===== src/rtl/uart_program_loader.sv =====
// UART-fed program loader: decodes an 8N1 byte stream carrying a framed session
// (sync, length, hi/lo byte pairs) and writes each word into program memory.
module uart_program_loader #(
  parameter int unsigned ADDR_WIDTH        = 8,
  parameter int unsigned INSTRUCTION_WIDTH = 4,
  parameter int unsigned DATA_WIDTH        = ADDR_WIDTH + INSTRUCTION_WIDTH,
  parameter int unsigned CLKS_PER_BIT      = 16,
  parameter logic [7:0]  SYNC_BYTE         = 8'hA5
) (
  input  logic                  clk,
  input  logic                  reset,
  input  logic                  rx,
  output logic                  program_write,
  output logic [ADDR_WIDTH-1:0] program_address,
  output logic [DATA_WIDTH-1:0] program_cmd,
  output logic                  loading,
  output logic                  load_done,
  output logic                  frame_error
);

  localparam int unsigned CNT_W   = $clog2(CLKS_PER_BIT);
  localparam int unsigned REM_W   = 9;
  localparam logic [CNT_W-1:0] HALF_LAST = CNT_W'(CLKS_PER_BIT / 2 - 1);
  localparam logic [CNT_W-1:0] BIT_LAST  = CNT_W'(CLKS_PER_BIT - 1);

  typedef enum logic [1:0] {RX_IDLE, RX_START, RX_DATA, RX_STOP} rx_state_t;
  typedef enum logic [1:0] {L_IDLE, L_LEN, L_HI, L_LO} ld_state_t;

  // ---------------- receiver ----------------
  logic             rx_meta, rx_sync;
  logic [1:0]       flush_q;
  logic             armed_q, armed_d;
  rx_state_t        rx_state_q, rx_state_d;
  logic [CNT_W-1:0] rx_cnt_q, rx_cnt_d;
  logic [2:0]       rx_bit_q, rx_bit_d;
  logic [7:0]       rx_shift_q, rx_shift_d;
  logic             byte_valid, byte_valid_d;
  logic             frame_error_d;

  // Line synchronizer plus a short flush so a line held low through reset is not taken as a start bit
  always_ff @(posedge clk or negedge reset) begin
    if (!reset) begin
      rx_meta <= 1'b1;
      rx_sync <= 1'b1;
      flush_q <= 2'b00;
    end else begin
      rx_meta <= rx;
      rx_sync <= rx_meta;
      flush_q <= {flush_q[0], 1'b1};
    end
  end

  always_ff @(posedge clk or negedge reset) begin
    if (!reset) begin
      rx_state_q  <= RX_IDLE;
      rx_cnt_q    <= '0;
      rx_bit_q    <= '0;
      rx_shift_q  <= '0;
      armed_q     <= 1'b0;
      byte_valid  <= 1'b0;
      frame_error <= 1'b0;
    end else begin
      rx_state_q  <= rx_state_d;
      rx_cnt_q    <= rx_cnt_d;
      rx_bit_q    <= rx_bit_d;
      rx_shift_q  <= rx_shift_d;
      armed_q     <= armed_d;
      byte_valid  <= byte_valid_d;
      frame_error <= frame_error_d;
    end
  end

  always_comb begin
    rx_state_d    = rx_state_q;
    rx_cnt_d      = rx_cnt_q;
    rx_bit_d      = rx_bit_q;
    rx_shift_d    = rx_shift_q;
    armed_d       = armed_q;
    byte_valid_d  = 1'b0;
    frame_error_d = 1'b0;
    if (flush_q[1] && rx_sync) armed_d = 1'b1;
    case (rx_state_q)
      RX_IDLE: begin
        rx_cnt_d = '0;
        if (armed_q && !rx_sync) rx_state_d = RX_START;
      end
      RX_START: begin
        if (rx_cnt_q == HALF_LAST) begin
          rx_cnt_d   = '0;
          rx_bit_d   = '0;
          rx_state_d = rx_sync ? RX_IDLE : RX_DATA;
        end else begin
          rx_cnt_d = rx_cnt_q + CNT_W'(1);
        end
      end
      RX_DATA: begin
        if (rx_cnt_q == BIT_LAST) begin
          rx_cnt_d   = '0;
          rx_shift_d = {rx_sync, rx_shift_q[7:1]};
          if (rx_bit_q == 3'd7) rx_state_d = RX_STOP;
          else                  rx_bit_d   = rx_bit_q + 3'd1;
        end else begin
          rx_cnt_d = rx_cnt_q + CNT_W'(1);
        end
      end
      RX_STOP: begin
        if (rx_cnt_q == BIT_LAST) begin
          rx_cnt_d   = '0;
          rx_state_d = RX_IDLE;
          if (rx_sync) begin
            byte_valid_d = 1'b1;
          end else begin
            // Bad stop bit: re-arm only after the line has returned high
            frame_error_d = 1'b1;
            armed_d       = 1'b0;
          end
        end else begin
          rx_cnt_d = rx_cnt_q + CNT_W'(1);
        end
      end
      default: rx_state_d = RX_IDLE;
    endcase
  end

  // ---------------- loader ----------------
  ld_state_t                    ld_state_q, ld_state_d;
  logic [REM_W-1:0]             rem_q, rem_d;
  logic [ADDR_WIDTH-1:0]        idx_q, idx_d;
  logic [INSTRUCTION_WIDTH-1:0] op_q, op_d;
  logic                         finish_q, finish_d;
  logic                         write_d, loading_d, done_d;
  logic [ADDR_WIDTH-1:0]        addr_d;
  logic [DATA_WIDTH-1:0]        cmd_d;

  always_ff @(posedge clk or negedge reset) begin
    if (!reset) begin
      ld_state_q      <= L_IDLE;
      rem_q           <= '0;
      idx_q           <= '0;
      op_q            <= '0;
      finish_q        <= 1'b0;
      program_write   <= 1'b0;
      program_address <= '0;
      program_cmd     <= '0;
      loading         <= 1'b0;
      load_done       <= 1'b0;
    end else begin
      ld_state_q      <= ld_state_d;
      rem_q           <= rem_d;
      idx_q           <= idx_d;
      op_q            <= op_d;
      finish_q        <= finish_d;
      program_write   <= write_d;
      program_address <= addr_d;
      program_cmd     <= cmd_d;
      loading         <= loading_d;
      load_done       <= done_d;
    end
  end

  always_comb begin
    ld_state_d = ld_state_q;
    rem_d      = rem_q;
    idx_d      = idx_q;
    op_d       = op_q;
    finish_d   = 1'b0;
    write_d    = 1'b0;
    addr_d     = program_address;
    cmd_d      = program_cmd;
    loading_d  = loading;
    done_d     = 1'b0;
    // Session end is reported one cycle after the final write
    if (finish_q) begin
      done_d    = 1'b1;
      loading_d = 1'b0;
    end
    if (frame_error && ld_state_q != L_IDLE) begin
      ld_state_d = L_IDLE;
      loading_d  = 1'b0;
    end else if (byte_valid) begin
      case (ld_state_q)
        L_IDLE: begin
          if (rx_shift_q == SYNC_BYTE) begin
            ld_state_d = L_LEN;
            loading_d  = 1'b1;
            idx_d      = '0;
          end
        end
        L_LEN: begin
          rem_d      = (rx_shift_q == 8'd0) ? REM_W'(256) : REM_W'(rx_shift_q);
          ld_state_d = L_HI;
        end
        L_HI: begin
          op_d       = rx_shift_q[INSTRUCTION_WIDTH-1:0];
          ld_state_d = L_LO;
        end
        L_LO: begin
          write_d = 1'b1;
          addr_d  = idx_q;
          cmd_d   = DATA_WIDTH'({op_q, rx_shift_q[ADDR_WIDTH-1:0]});
          idx_d   = idx_q + ADDR_WIDTH'(1);
          rem_d   = rem_q - REM_W'(1);
          if (rem_q == REM_W'(1)) begin
            ld_state_d = L_IDLE;
            finish_d   = 1'b1;
          end else begin
            ld_state_d = L_HI;
          end
        end
        default: ld_state_d = L_IDLE;
      endcase
    end
  end

endmodule


===== config.mk =====
export PLATFORM = ihp-sg13g2
export DESIGN_NAME = uart_program_loader
export DESIGN_NICKNAME = d
export VERILOG_FILES = /design/src/rtl/uart_program_loader.sv
export SDC_FILE = /design/constraint.sdc
export NUM_CORES = 1
export LEC_CHECK = 0
export ABC_AREA = 1
export BUFFER_PORTS_ARGS = -buffer_cell sg13g2_buf_4
export CAP_MARGIN = 25
export CORE_MARGIN = 17
export CORE_UTILIZATION = 58
export CTS_CLUSTER_DIAMETER = 150
export DETAILED_ROUTE_END_ITERATION = 8
export HOLD_SLACK_MARGIN = 0.1
export PLACE_DENSITY = 0.81
export SLEW_MARGIN = 20
export SYNTH_ARGS = -nofsm -noshare
export SYNTH_HDL_FRONTEND = slang
export SYNTH_SLANG_ARGS = --single-unit

===== constraint.sdc =====
create_clock -name clk -period 1.4 [get_ports clk]
set_input_delay 0.42 -clock clk [delete_from_list [all_inputs] [get_ports clk]]
set_output_delay 0.42 -clock clk [all_outputs]
set_load 0.01 [all_outputs]

==> impl_results.md, run 1 <==
* First-pass GRT wire length at 14.90 mm
* CTS tree: built
* R2r setup slk at 0.08 ns
* GPL Wtd Cong at 0.4823
* Syn-to-layout area delta at 14.60%
* Initial DRC Count at 130
* Count of nets after finishing at 402
* Final ANT Viol Nets at 0
* Post-synth top area cell: dfrbpq_1
* WL Metal4 at 249 µm
* Routed WL at 8.851 mm
* Status: finished, violations left
* H-tree depth at 4
* CTS Hold Buffers Added at 0
* Post-synthesis mux area share at 1.556%
* Number of max-cap violations at 0
* Netlist cell types at 30
* Post-synth top area share at 59.66%
* Clock root cell: buf_4
* DRC Markers at 0
* Pre-antenna DRT Iters at 4
* Failing checks: fanout limit
* Num rows at 26
* Critical path origin: ld_state_q[1]$_DFFE_PN0P_
* CP Data Arrival Time at 1.54 ns
* Antenna Cells at 0
* Kind of end point of the critical path: flop
* All-Layer GR Usage at 7.430%
* Die area at 0.01802 mm²
* Worst reg2reg startpoint: ld_state_q[1]$_DFFE_PN0P_
* Pwr dens at 684.1 mW/mm²
* CP Class: reg2reg
* Largest net degree at the start of global routing at 17
* Mapped Area at 0.005830 mm²
* CORE AREA at 0.009812 mm²
* Worst EP required at 1.62 ns
* R2R depth at 10
* # setup viols final at 0
* XOR/XNOR share of the synthesized area at 0.9960%
* Die width at 134.3 µm
* Final std cells w/o fill at 406
* Static Leak at 238.9 nW
* Top Layer Used: Metal4
* RSZ-0062 raised after global routing: no
* Post-Route Setup TNS at 0 ns
* Share of post-route cells with drive strength above 1 at 17.73%
* Chip height at 134.3 µm
* Post-synthesis compound-gate area fraction at 12.39%
* Clock skew at 0.005665 ns
* Simple-gate share of the synthesized area at 18.15%
* Shortest period the worst path allows at 1.324 ns
* Vias in the first global route at 2,482
* Tapcells at 0
* Net Count, Synth at 341
* Port Buf Inserts at 26
* Util after Layout at 68.08%
* Rel. slew slack at 86.86%
* Clock Latency Late Sink at 0.33 ns
* Register area share after synthesis at 59.66%
* Ranking of synthesized cells by area: dfrbpq_1 60%, o21ai_1 8.7%, nand2_1 7.7%, inv_1 3.4%, a21oi_1 3.3%
* Ys flop type: dfrbpq_1
* Setup Buffers After CTS at 0
* Post_cts resized at 0
* Max Fclk at 755.2 MHz
* CTS Sinks at 71
* Worst Hold End: rx_sync$_DFF_PN1_
* Final Hold Fails at 0
* Post-DR vias/cell at 6.039
* Mapped Cells at 338
* Warnings from Yosys at 1
* HP Class: reg2reg
* CP Launch Type: flop
* Initial antenna violation count at 0
* CTS buffer count at 17
* Worst ir drop on vdd at 0.003854 V
* Initial Util at 59.41%
* Min-delay src: rx_meta$_DFF_PN1_
* Max-fanout violation count at 1
* Grt total ovfl at 0
* Yosys reg bits at 71
* Main combinational cell family by area after synthesis: simple AND/OR/NAND/NOR gates
* Final period util at 94.58%
* Placed cells at 380
* DRT Metal2 WL at 4.661 mm
* Min-Delay Path Depth at 0
* Post-layout power at 4.570 mW
* Critical path peak fanout at 8
* Design Area, Final at 0.006681 mm²
* Clock transition at path regs at 0.03 ns
* Detailed placement HPWL at 6.582 mm
* Pins Over Slew Limit at 0
* Syn_area_per_cell at 17.25 µm²
* CTS max path bufs at 2
* Worst slew pin tran at 0.3296 ns
* I/O pins at 27
* Reg-to-Reg End: program_cmd[11]$_DFFE_PN0P_
* Vias at 2,452
* Routed length per placed instance at 21.80 µm
* Cell Area, Placed at 0.006240 mm²
* Routed wl Metal3 at 3.940 mm
==> cells in the final DEF (no fill, tap or decap) <==
| cell type | count |
|---|---|
| a21o_1 | 1 |
| a21oi_1 | 21 |
| a22oi_1 | 1 |
| and2_1 | 1 |
| buf_1 | 17 |
| buf_2 | 9 |
| buf_4 | 27 |
| buf_8 | 16 |
| dfrbpq_1 | 71 |
| inv_1 | 45 |
| inv_2 | 2 |
| inv_4 | 3 |
| mux2_1 | 5 |
| nand2_1 | 62 |
| nand2_2 | 10 |
| nand2b_1 | 4 |
| nand3_1 | 20 |
| nand3b_1 | 1 |
| nand4_1 | 1 |
| nor2_1 | 14 |
| nor2_2 | 2 |
| nor2b_1 | 2 |
| nor2b_2 | 2 |
| nor3_1 | 5 |
| nor3_2 | 1 |
| nor4_1 | 1 |
| o21ai_1 | 56 |
| or2_1 | 1 |
| tiehi | 1 |
| xnor2_1 | 3 |
| xor2_1 | 1 |
==> cell usage after synthesis, drive strengths merged, types with 3 or more instances <==
| master | instances |
|---|---|
| mux2 | 5 |
| dfrbpq | 71 |
| buf | 10 |
| nand2b | 4 |
| nor3 | 6 |
| nand2 | 72 |
| nor2 | 16 |
| nand3 | 20 |
| xnor2 | 3 |
| a21oi | 21 |
| nor2b | 4 |
| o21ai | 56 |
| inv | 41 |
==> layout make-up <==
cell class | count | area, µm²
clock inverters | 9 | 48.99
repair buffers | 52 | 582.4
clock buffers | 17 | 391.9
fillers | 456 | 3132
tie cells | 1 | 7.258
flip-flops and latches | 71 | 3478
inverters | 41 | 243.1
multi-input cells | 215 | 1929
==> report_power, final <==
| part | total (mW) | switching (mW) | internal [mW] |
|---|---|---|---|
| clock | 1.42 | 0.541 | 0.879 |
| combinational | 0.252 | 0.154 | 0.0982 |
| sequential | 2.90 | 0.0454 | 2.85 |
| total | 4.57 | 0.740 | 3.83 |
==> through the flow <==
step                hold WS (ns)  setup WS (ns)
finish                    0.1939        0.07585
global placement          0.1853         0.2771
detailed placement        0.1863         0.1040
global route              0.1818       0.003756
CTS                       0.1957        0.08073
floorplan                 0.1836         0.4350
==> sequential cells by signal, indices dropped and copies added, names as in the netlist, 2 cells and up <==
signal,count
flush_q,2
idx_q,8
ld_state_q,2
op_q,4
program_address,8
program_cmd,12
rem_q,9
rx_bit_q,3
rx_cnt_q,4
rx_shift_q,8
rx_state_q,2
==> worst max-delay path: stages, from the launching register on <==
cell and delay, ns:
dfrbpq_1 0.29, inv_4 0.06, nand2_2 0.06, nand2_2 0.06, nand2_2 0.04, nor2_2 0.04, nand2_2 0.04, buf_2 0.12
buf_2 0.11, buf_1 0.19, mux2_1 0.20
==> cells by family (layout without fill, tap and decap cells) <==
| family | count (synthesis) | in the layout |
|---|---|---|
| AO/OA/AOI/OAI | 79 | 79 |
| XOR/XNOR | 4 | 4 |
| buffers and inverters | 51 | 119 |
| flip-flops | 71 | 71 |
| multiplexers | 5 | 5 |
| other | 1 | 1 |
| AND/OR/NAND/NOR | 127 | 127 |
==> how the worst max path moves through the flow <==
stage	end	slack, ns	cells past startpoint
4_1_cts	program_cmd[11]$_DFFE_PN0P_	0.08	10
3_5_place_dp	program_cmd[11]$_DFFE_PN0P_	0.10	10
2_1_floorplan	idx_q[5]$_DFFE_PN0P_	0.43	10
6_report	program_cmd[11]$_DFFE_PN0P_	0.08	10
3_3_place_gp	program_cmd[9]$_DFFE_PN0P_	0.28	9
5_1_grt	program_cmd[11]$_DFFE_PN0P_	0.004	10
==> metal layers <==
| layer | track usage (%) | vias to the layer above |
|---|---|---|
| Metal1 | - | 1297 |
| Metal2 | 18.85 | 1098 |
| Metal3 | 11.58 | 57 |
| Metal4 | 0.1571 | 0 |
| Metal5 | 0 | - |
No activity file was read; power rests on OpenSTA's default activity.
==> inputs of run 2 (changes only) <==
- BUFFER_PORTS_ARGS: -buffer_cell sg13g2_buf_4 -> default
- CORE_UTILIZATION: 58 -> 61
- DONT_BUFFER_PORTS: default -> 1
- SETUP_SLACK_MARGIN: default -> 0.02
==> run 2 against run 1 <==
  * Critical endpoint unchanged
  * Clock skew increased by 0.00066 ns
  * Flip-flop and latch count unchanged
  * Die area decreased by 3.7%
  * The flow still finishes with violations (fanout limit)
==> impl_results.md, run 2 (same netlist as run 1, synthesis figures left out) <==
* Status: finished, violations left
* Failing checks: fanout limit
* R2R depth at 9 (-1)
* Antenna Cells at 0 (unchanged)
* Clk pwr share at 31.2% (about the same)
* Initial Util at 63.31% (+3.9 points)
* Design Area, Final at 0.006193 mm² (-7.3%)
* H-tree depth at 4 (unchanged)
* Largest register FFs at 12 (unchanged)
* Top reg by flops: program_cmd
* CTS tree: built
* WL Metal4 at 133 µm (-47%)
* Clock Latency Late Sink at 0.34 ns (about the same)
* Pins Over Slew Limit at 0 (unchanged)
* Sw Share at 15.67% (-0.52 points)
* Crit path max-delay cell type: dfrbpq_1
* Num rows at 25 (-3.8%)
* Biggest regs: program_cmd (12), rem_q (9)
* CTS max path bufs at 2 (unchanged)
* Kind of end point of the critical path: flop
* CTS buffer count at 17 (unchanged)
* # setup viols final at 0 (unchanged)
* Most used cell, CP: nand2_2
* Count of nets after finishing at 363 (-9.7%)
* GPL Wtd Cong at 0.4805 (-0.37%)
* Critical path peak fanout at 8 (unchanged)
* Most frequent cells in the layout: 71 x dfrbpq_1, 62 x nand2_1, 56 x o21ai_1, 45 x inv_1, 21 x a21oi_1
* Logic pwr share at 4.8% (-0.7 points)
* DRC Markers at 0 (unchanged)
* CTS Sinks at 71 (unchanged)
* Min-Delay Path Depth at 1 (+1)
* Post_cts resized at 0 (unchanged)
* Post-Route Setup TNS at 0 ns (unchanged)
* Top Layer Used: Metal4
* Most common cell after layout, fill and taps aside: dfrbpq_1
* Die width at 131.8 µm (-1.9%)
* Crit-path cells: inv_4 > nand2_2 > nand2_2 > nand2_2 > nor2_2 > nand2_2 > buf_1 > buf_1 > mux2_1
* Clock root cell: buf_4
* Pwr dens at 732.0 mW/mm² (+7.0%)
* Rel. slew slack at 88.08% (+1.2 points)
* Worst reg2reg startpoint: ld_state_q[1]$_DFFE_PN0P_
* Cell Area, Placed at 0.005752 mm² (-7.8%)
* Largest net degree at the start of global routing at 72 (+55)
* Clock skew at 0.006330 ns (+0.0006641 ns)
* Shortest period the worst path allows at 1.248 ns (-0.07573 ns)
* Net Sw Power at 0.7102 mW (-4.0%)
* CORE AREA at 0.009208 mm² (-6.2%)
* R2r setup slk at 0.15 ns (+0.08 ns)
* Max Fclk at 801.0 MHz (+6.1%)
* Worst ir drop on vdd at 0.006623 V (+72%)
* RSZ-0062 raised after global routing: no
* Port Buf Inserts at 0 (-100%)
* I/O pins at 27 (unchanged)
* Post-layout power at 4.533 mW (-0.81%)
* Chip height at 131.8 µm (-1.9%)
* Initial DRC Count at 127 (-2.3%)
* Worst Hold End: rx_meta$_DFF_PN1_
* Final Hold Fails at 0 (unchanged)
* HP Class: in2reg
* CP Data Arrival Time at 1.46 ns (-0.08 ns)
* Routed WL at 8.359 mm (-5.6%)
* Detailed placement HPWL at 5.982 mm (-9.1%)
* Worst EP required at 1.61 ns (about the same)
* Min-delay src: rx
* Grt total ovfl at 0 (unchanged)
* CTS Hold Buffers Added at 0 (unchanged)
* Vias at 2,237 (-8.8%)
* Fill cells at 415 (-9.0%)
* Slowest cell delay on critical path at 0.27 ns (-0.02 ns)
* Internal power at 3.823 mW (-0.20%)
* Post-DR vias/cell at 6.095 (+0.93%)
* Number of max-cap violations at 0 (unchanged)
* Die area at 0.01736 mm² (-3.7%)
* Worst slew pin tran at 0.2990 ns (-0.03063 ns)
* CP Class: reg2reg
* CP Launch Type: flop
* Routed wl Metal3 at 3.715 mm (-5.7%)
* Max-fanout violation count at 1 (unchanged)
* DRT Metal2 WL at 4.510 mm (-3.2%)
* Static Leak at 226.5 nW (-5.2%)
* Vias in the first global route at 2,216 (-11%)
* Clock transition at path regs at 0.03 ns (about the same)
* Tapcells at 0 (unchanged)
* Initial antenna violation count at 0 (unchanged)
* Setup Buffers After CTS at 0 (unchanged)
* Seq pwr share at 64.0% (+0.6 points)
* Final period util at 89.17% (-5.4 points)
* Reg-to-Reg End: program_cmd[11]$_DFFE_PN0P_
* All-Layer GR Usage at 7.103% (-0.33 points)
* Share of post-route cells with drive strength above 1 at 10.08% (-7.7 points)
* First-pass GRT wire length at 13.67 mm (-8.2%)
* Syn-to-layout area delta at 6.225%
* Final ANT Viol Nets at 0 (unchanged)
* Pre-antenna DRT Iters at 4 (unchanged)
* Routed length per placed instance at 22.78 µm (+4.5%)
run 2: cell count changes in the layout (fill, tap and decap cells not counted):
cell	previous run	this run
buf_1	17	13
buf_2	9	0
buf_4	27	1
run 2: worst max-delay path by stage:
stage	cells past startpoint	start	slack [ns]	end
floorplan	10	ld_state_q[1]$_DFFE_PN0P_	0.43	idx_q[5]$_DFFE_PN0P_
global placement	9	ld_state_q[1]$_DFFE_PN0P_	0.21	program_cmd[10]$_DFFE_PN0P_
detailed placement	9	ld_state_q[1]$_DFFE_PN0P_	0.15	program_cmd[11]$_DFFE_PN0P_
CTS	9	ld_state_q[1]$_DFFE_PN0P_	0.15	program_cmd[11]$_DFFE_PN0P_
global route	9	ld_state_q[1]$_DFFE_PN0P_	0.05	program_cmd[11]$_DFFE_PN0P_
finish	9	ld_state_q[1]$_DFFE_PN0P_	0.15	program_cmd[11]$_DFFE_PN0P_
run 2: per-layer routing:
metal   GRT usage (%)  up-vias
Metal1              -     1215
Metal2          18.29      990
Metal3          11.02       32
Metal4              0        0
Metal5              0        -
run 2: power by group through the flow:
stage | registers, mW | clock network, mW | logic [mW]
final | 2.90 | 1.41 | 0.220
after global routing | 2.91 | 1.53 | 0.247
after CTS | 2.90 | 1.44 | 0.221
after detailed placement | 2.93 | 0 | 0.219
after global placement | 2.92 | 0 | 0.206
after floorplan | 2.92 | 0 | 0.182
run 2: per-stage QoR:
| step | hold WS [ns] | utilization, % | worst slack [ns] | std cells |
|---|---|---|---|---|
| after global routing | 0.1051 | 67.25 | 0.04517 | 367 |
| after detailed placement | 0.1856 | 62.46 | 0.1510 | 341 |
| after global placement | 0.1851 | 62.46 | 0.2104 | 341 |
| after CTS | 0.1274 | 67.25 | 0.1453 | 367 |
| after floorplan | 0.1836 | - | 0.4350 | 338 |
| final | 0.1349 | 67.25 | 0.1516 | 367 |
run 2: worst max-delay path: cells and delay by family (launching register included):
family	cells	cell delay, ns
buffers and inverters	3	0.41
DFF	1	0.27
muxes	1	0.20
and+or+nand+nor	5	0.24
run 2: layout make-up:
type / count / area (µm²) / area share, %
Sequential cell: 71 / 3478 / 56.17
Multi-Input combinational cell: 215 / 1929 / 31.15
Clock buffer: 17 / 391.9 / 6.329
Inverter: 41 / 243.1 / 3.926
Timing Repair Buffer: 13 / 94.35 / 1.524
Clock inverter: 9 / 48.99 / 0.7911
Tie cell: 1 / 7.258 / 0.1172
==> inputs of run 3 (changes only) <==
- REMOVE_ABC_BUFFERS: default -> 1
==> run 3 against run 2 <==
  * The flow still finishes with violations (fanout limit)
  * Highest routed layer unchanged
  * Wire length down 0.49%
  * Critical endpoint is now rem_q[0]$_DFFE_PN0P_
  * Count of clock-buffer cells in the layout unchanged
  * Total power up 0.29%
  * Largest cell class unchanged
  * Cell area up 0.15%
  * Hold slack better by 0.00083 ns
  * Die area unchanged
  * Via count up 2.4%
  * First-iteration DRC count up 22%
  * Flip-flop and latch count unchanged
  * Setup slack worse by 0.0012 ns
  * Non-clock buffer count up 1
==> impl_results.md, run 3 (same netlist as run 1, synthesis figures left out) <==
* Status: finished, violations left
* Failing checks: fanout limit
* Worst ir drop on vdd at 0.008051 V (+22%)
* Die width at 131.8 µm (unchanged)
* GPL Wtd Cong at 0.4609 (-4.1%)
* All-Layer GR Usage at 7.039% (-0.064 points)
* Rel. slew slack at 85.94% (-2.1 points)
* Pre-antenna DRT Iters at 4 (unchanged)
* Post_cts resized at 0 (unchanged)
* Initial DRC Count at 155 (+22%)
* Net Sw Power at 0.7236 mW (+1.9%)
* Static Leak at 224.8 nW (-0.79%)
* Slowest cell delay on critical path at 0.25 ns (-0.02 ns)
* Detailed placement HPWL at 5.904 mm (-1.3%)
* First-pass GRT wire length at 13.71 mm (+0.26%)
* Final std cells w/o fill at 368 (+0.27%)
* Sw Share at 15.92% (+0.25 points)
* CTS tree: built
* Worst EP required at 1.59 ns (-0.02 ns)
* Crit-path cells: inv_4 > nand2_2 > nand2_2 > nand2_2 > nor2_2 > buf_1 > inv_4 > a21oi_1 > o21ai_1 > o21ai_1
* Initial Util at 63.31% (unchanged)
* Largest register FFs at 12 (unchanged)
* Routed WL at 8.318 mm (-0.49%)
* Num rows at 25 (unchanged)
* CTS Sinks at 71 (unchanged)
* Final Hold Fails at 0 (unchanged)
* Top reg by flops: program_cmd
* Pins Over Slew Limit at 0 (unchanged)
* Internal power at 3.822 mW (about the same)
* Cell Area, Placed at 0.005761 mm² (+0.16%)
* Dpl ws at 0.2210 ns (+0.06997 ns)
* Delay-heaviest family, CP: buffers and inverters
* I/O pins at 27 (unchanged)
* Clock Latency Late Sink at 0.33 ns (about the same)
* Setup Buffers After CTS at 0 (unchanged)
* Max-fanout violation count at 1 (unchanged)
* Most used cell, CP: nand2_2
* CP Data Arrival Time at 1.44 ns (-0.02 ns)
* Share of post-route cells with drive strength above 1 at 10.33% (+0.24 points)
* Largest net degree at the start of global routing at 72 (unchanged)
* Pwr dens at 733.1 mW/mm² (+0.14%)
* Post-route setup slack at 0.1504 ns (-0.001183 ns)
* CTS Hold Buffers Added at 0 (unchanged)
* RSZ-0062 raised after global routing: no
* Vias in the first global route at 2,277 (+2.8%)
* Crit path max-delay cell type: dfrbpq_1
* Worst slew pin tran at 0.3526 ns (+0.05366 ns)
* Antenna Cells at 0 (unchanged)
* # setup viols final at 0 (unchanged)
* Area used by multi-input combinational logic at 0.001929 mm² (unchanged)
* Most common cell after layout, fill and taps aside: dfrbpq_1
* Chip height at 131.8 µm (unchanged)
* Post-Route Setup TNS at 0 ns (unchanged)
* CORE AREA at 0.009208 mm² (unchanged)
* Placed cells at 342 (+0.29%)
* CTS buffer count at 17 (unchanged)
* H-tree depth at 4 (unchanged)
* Clock transition at path regs at 0.03 ns (about the same)
* Final period util at 89.26% (about the same)
* Vias at 2,290 (+2.4%)
* Fill cells at 422 (+1.7%)
* Syn-to-layout area delta at 6.380%
* CP Launch Type: flop
* Final ANT Viol Nets at 0 (unchanged)
* DRC Markers at 0 (unchanged)
* Routed length per placed instance at 22.60 µm (-0.76%)
* Critical path peak fanout at 8 (unchanged)
* Clock root cell: buf_4
* Clk pwr share at 31.3% (about the same)
* Worst path bufs/invs at 3 (unchanged)
* Number of max-cap violations at 0 (unchanged)
* Clock skew at 0.001911 ns (-0.004418 ns)
* Logic pwr share at 4.9% (about the same)
* CP Class: reg2reg
* Seq pwr share at 63.8% (-0.2 points)
* Initial antenna violation count at 0 (unchanged)
* Biggest regs: program_cmd (12), rem_q (9)
* Tapcells at 0 (unchanged)
* HP Class: in2reg
* Design Area, Final at 0.006202 mm² (+0.15%)
* Count of nets after finishing at 364 (+0.28%)
* Shortest period the worst path allows at 1.250 ns (+0.001183 ns)
* CTS max path bufs at 2 (unchanged)
* Port Buf Inserts at 0 (unchanged)
* Kind of end point of the critical path: flop
* Grt total ovfl at 0 (unchanged)
* Storage element area at 0.003478 mm² (unchanged)
* Post-DR vias/cell at 6.223 (+2.1%)
* Die area at 0.01736 mm² (unchanged)
* Most frequent cells in the layout: 71 x dfrbpq_1, 62 x nand2_1, 56 x o21ai_1, 45 x inv_1, 21 x a21oi_1
* Max Fclk at 800.3 MHz (about the same)
run 3: cell count changes in the layout (fill, tap and decap cells not counted), sizes merged:
cell and delta:
buf +1
run 3: power groups by stage:
stage          sequential, mW  combinational (mW)  clock (mW)
3_3_place_gp             2.92               0.208           0
3_5_place_dp             2.93               0.220           0
5_1_grt                  2.90               0.248        1.54
4_1_cts                  2.90               0.224        1.45
6_report                 2.90               0.224        1.42
2_1_floorplan            2.92               0.182           0
run 3: stage by stage:
step | util (%) | hold WS, ns | total power [mW]
6_report | 67.35 | 0.1358 | 4.546
5_1_grt | 67.35 | 0.1092 | 4.696
4_1_cts | 67.35 | 0.1262 | 4.570
3_5_place_dp | 62.56 | 0.1883 | 3.147
3_3_place_gp | 62.56 | 0.1841 | 3.133
2_1_floorplan | - | 0.1836 | 3.101
run 3: area by class of cell:
| type | instances | area share [%] |
|---|---|---|
| clock buffer | 17 | 6.319 |
| clock inverter | 9 | 0.7899 |
| inverter | 41 | 3.920 |
| multi-input combinational | 215 | 31.10 |
| sequential | 71 | 56.09 |
| tie | 1 | 0.1170 |
| timing repair buffer | 14 | 1.668 |
run 3: path summary, 6_finish.rpt:
kind | from | end | slack (ns) | cells past startpoint
setup / recovery | ld_state_q[1]$_DFFE_PN0P_ | rem_q[0]$_DFFE_PN0P_ | 0.15 | 10
hold / removal | rx | rx_meta$_DFF_PN1_ | 0.14 | 1
setup reg to reg | ld_state_q[1]$_DFFE_PN0P_ | rem_q[0]$_DFFE_PN0P_ | 0.15 | 10
hold reg to reg | flush_q[0]$_DFF_PN0_ | flush_q[1]$_DFF_PN0_ | 0.20 | 0
max in group asynchronous | reset | program_address[6]$_DFFE_PN0P_ | 1.16 | 0
min in group asynchronous | reset | rem_q[6]$_DFFE_PN0P_ | 0.19 | 0
run 3: routing by layer:
layer	global-route usage, %	vias up	routed length [µm]
Metal5	0	-	0
Metal4	0.2701	0	458
Metal3	10.96	72	3615
Metal2	17.80	1009	4244
Metal1	-	1209	-
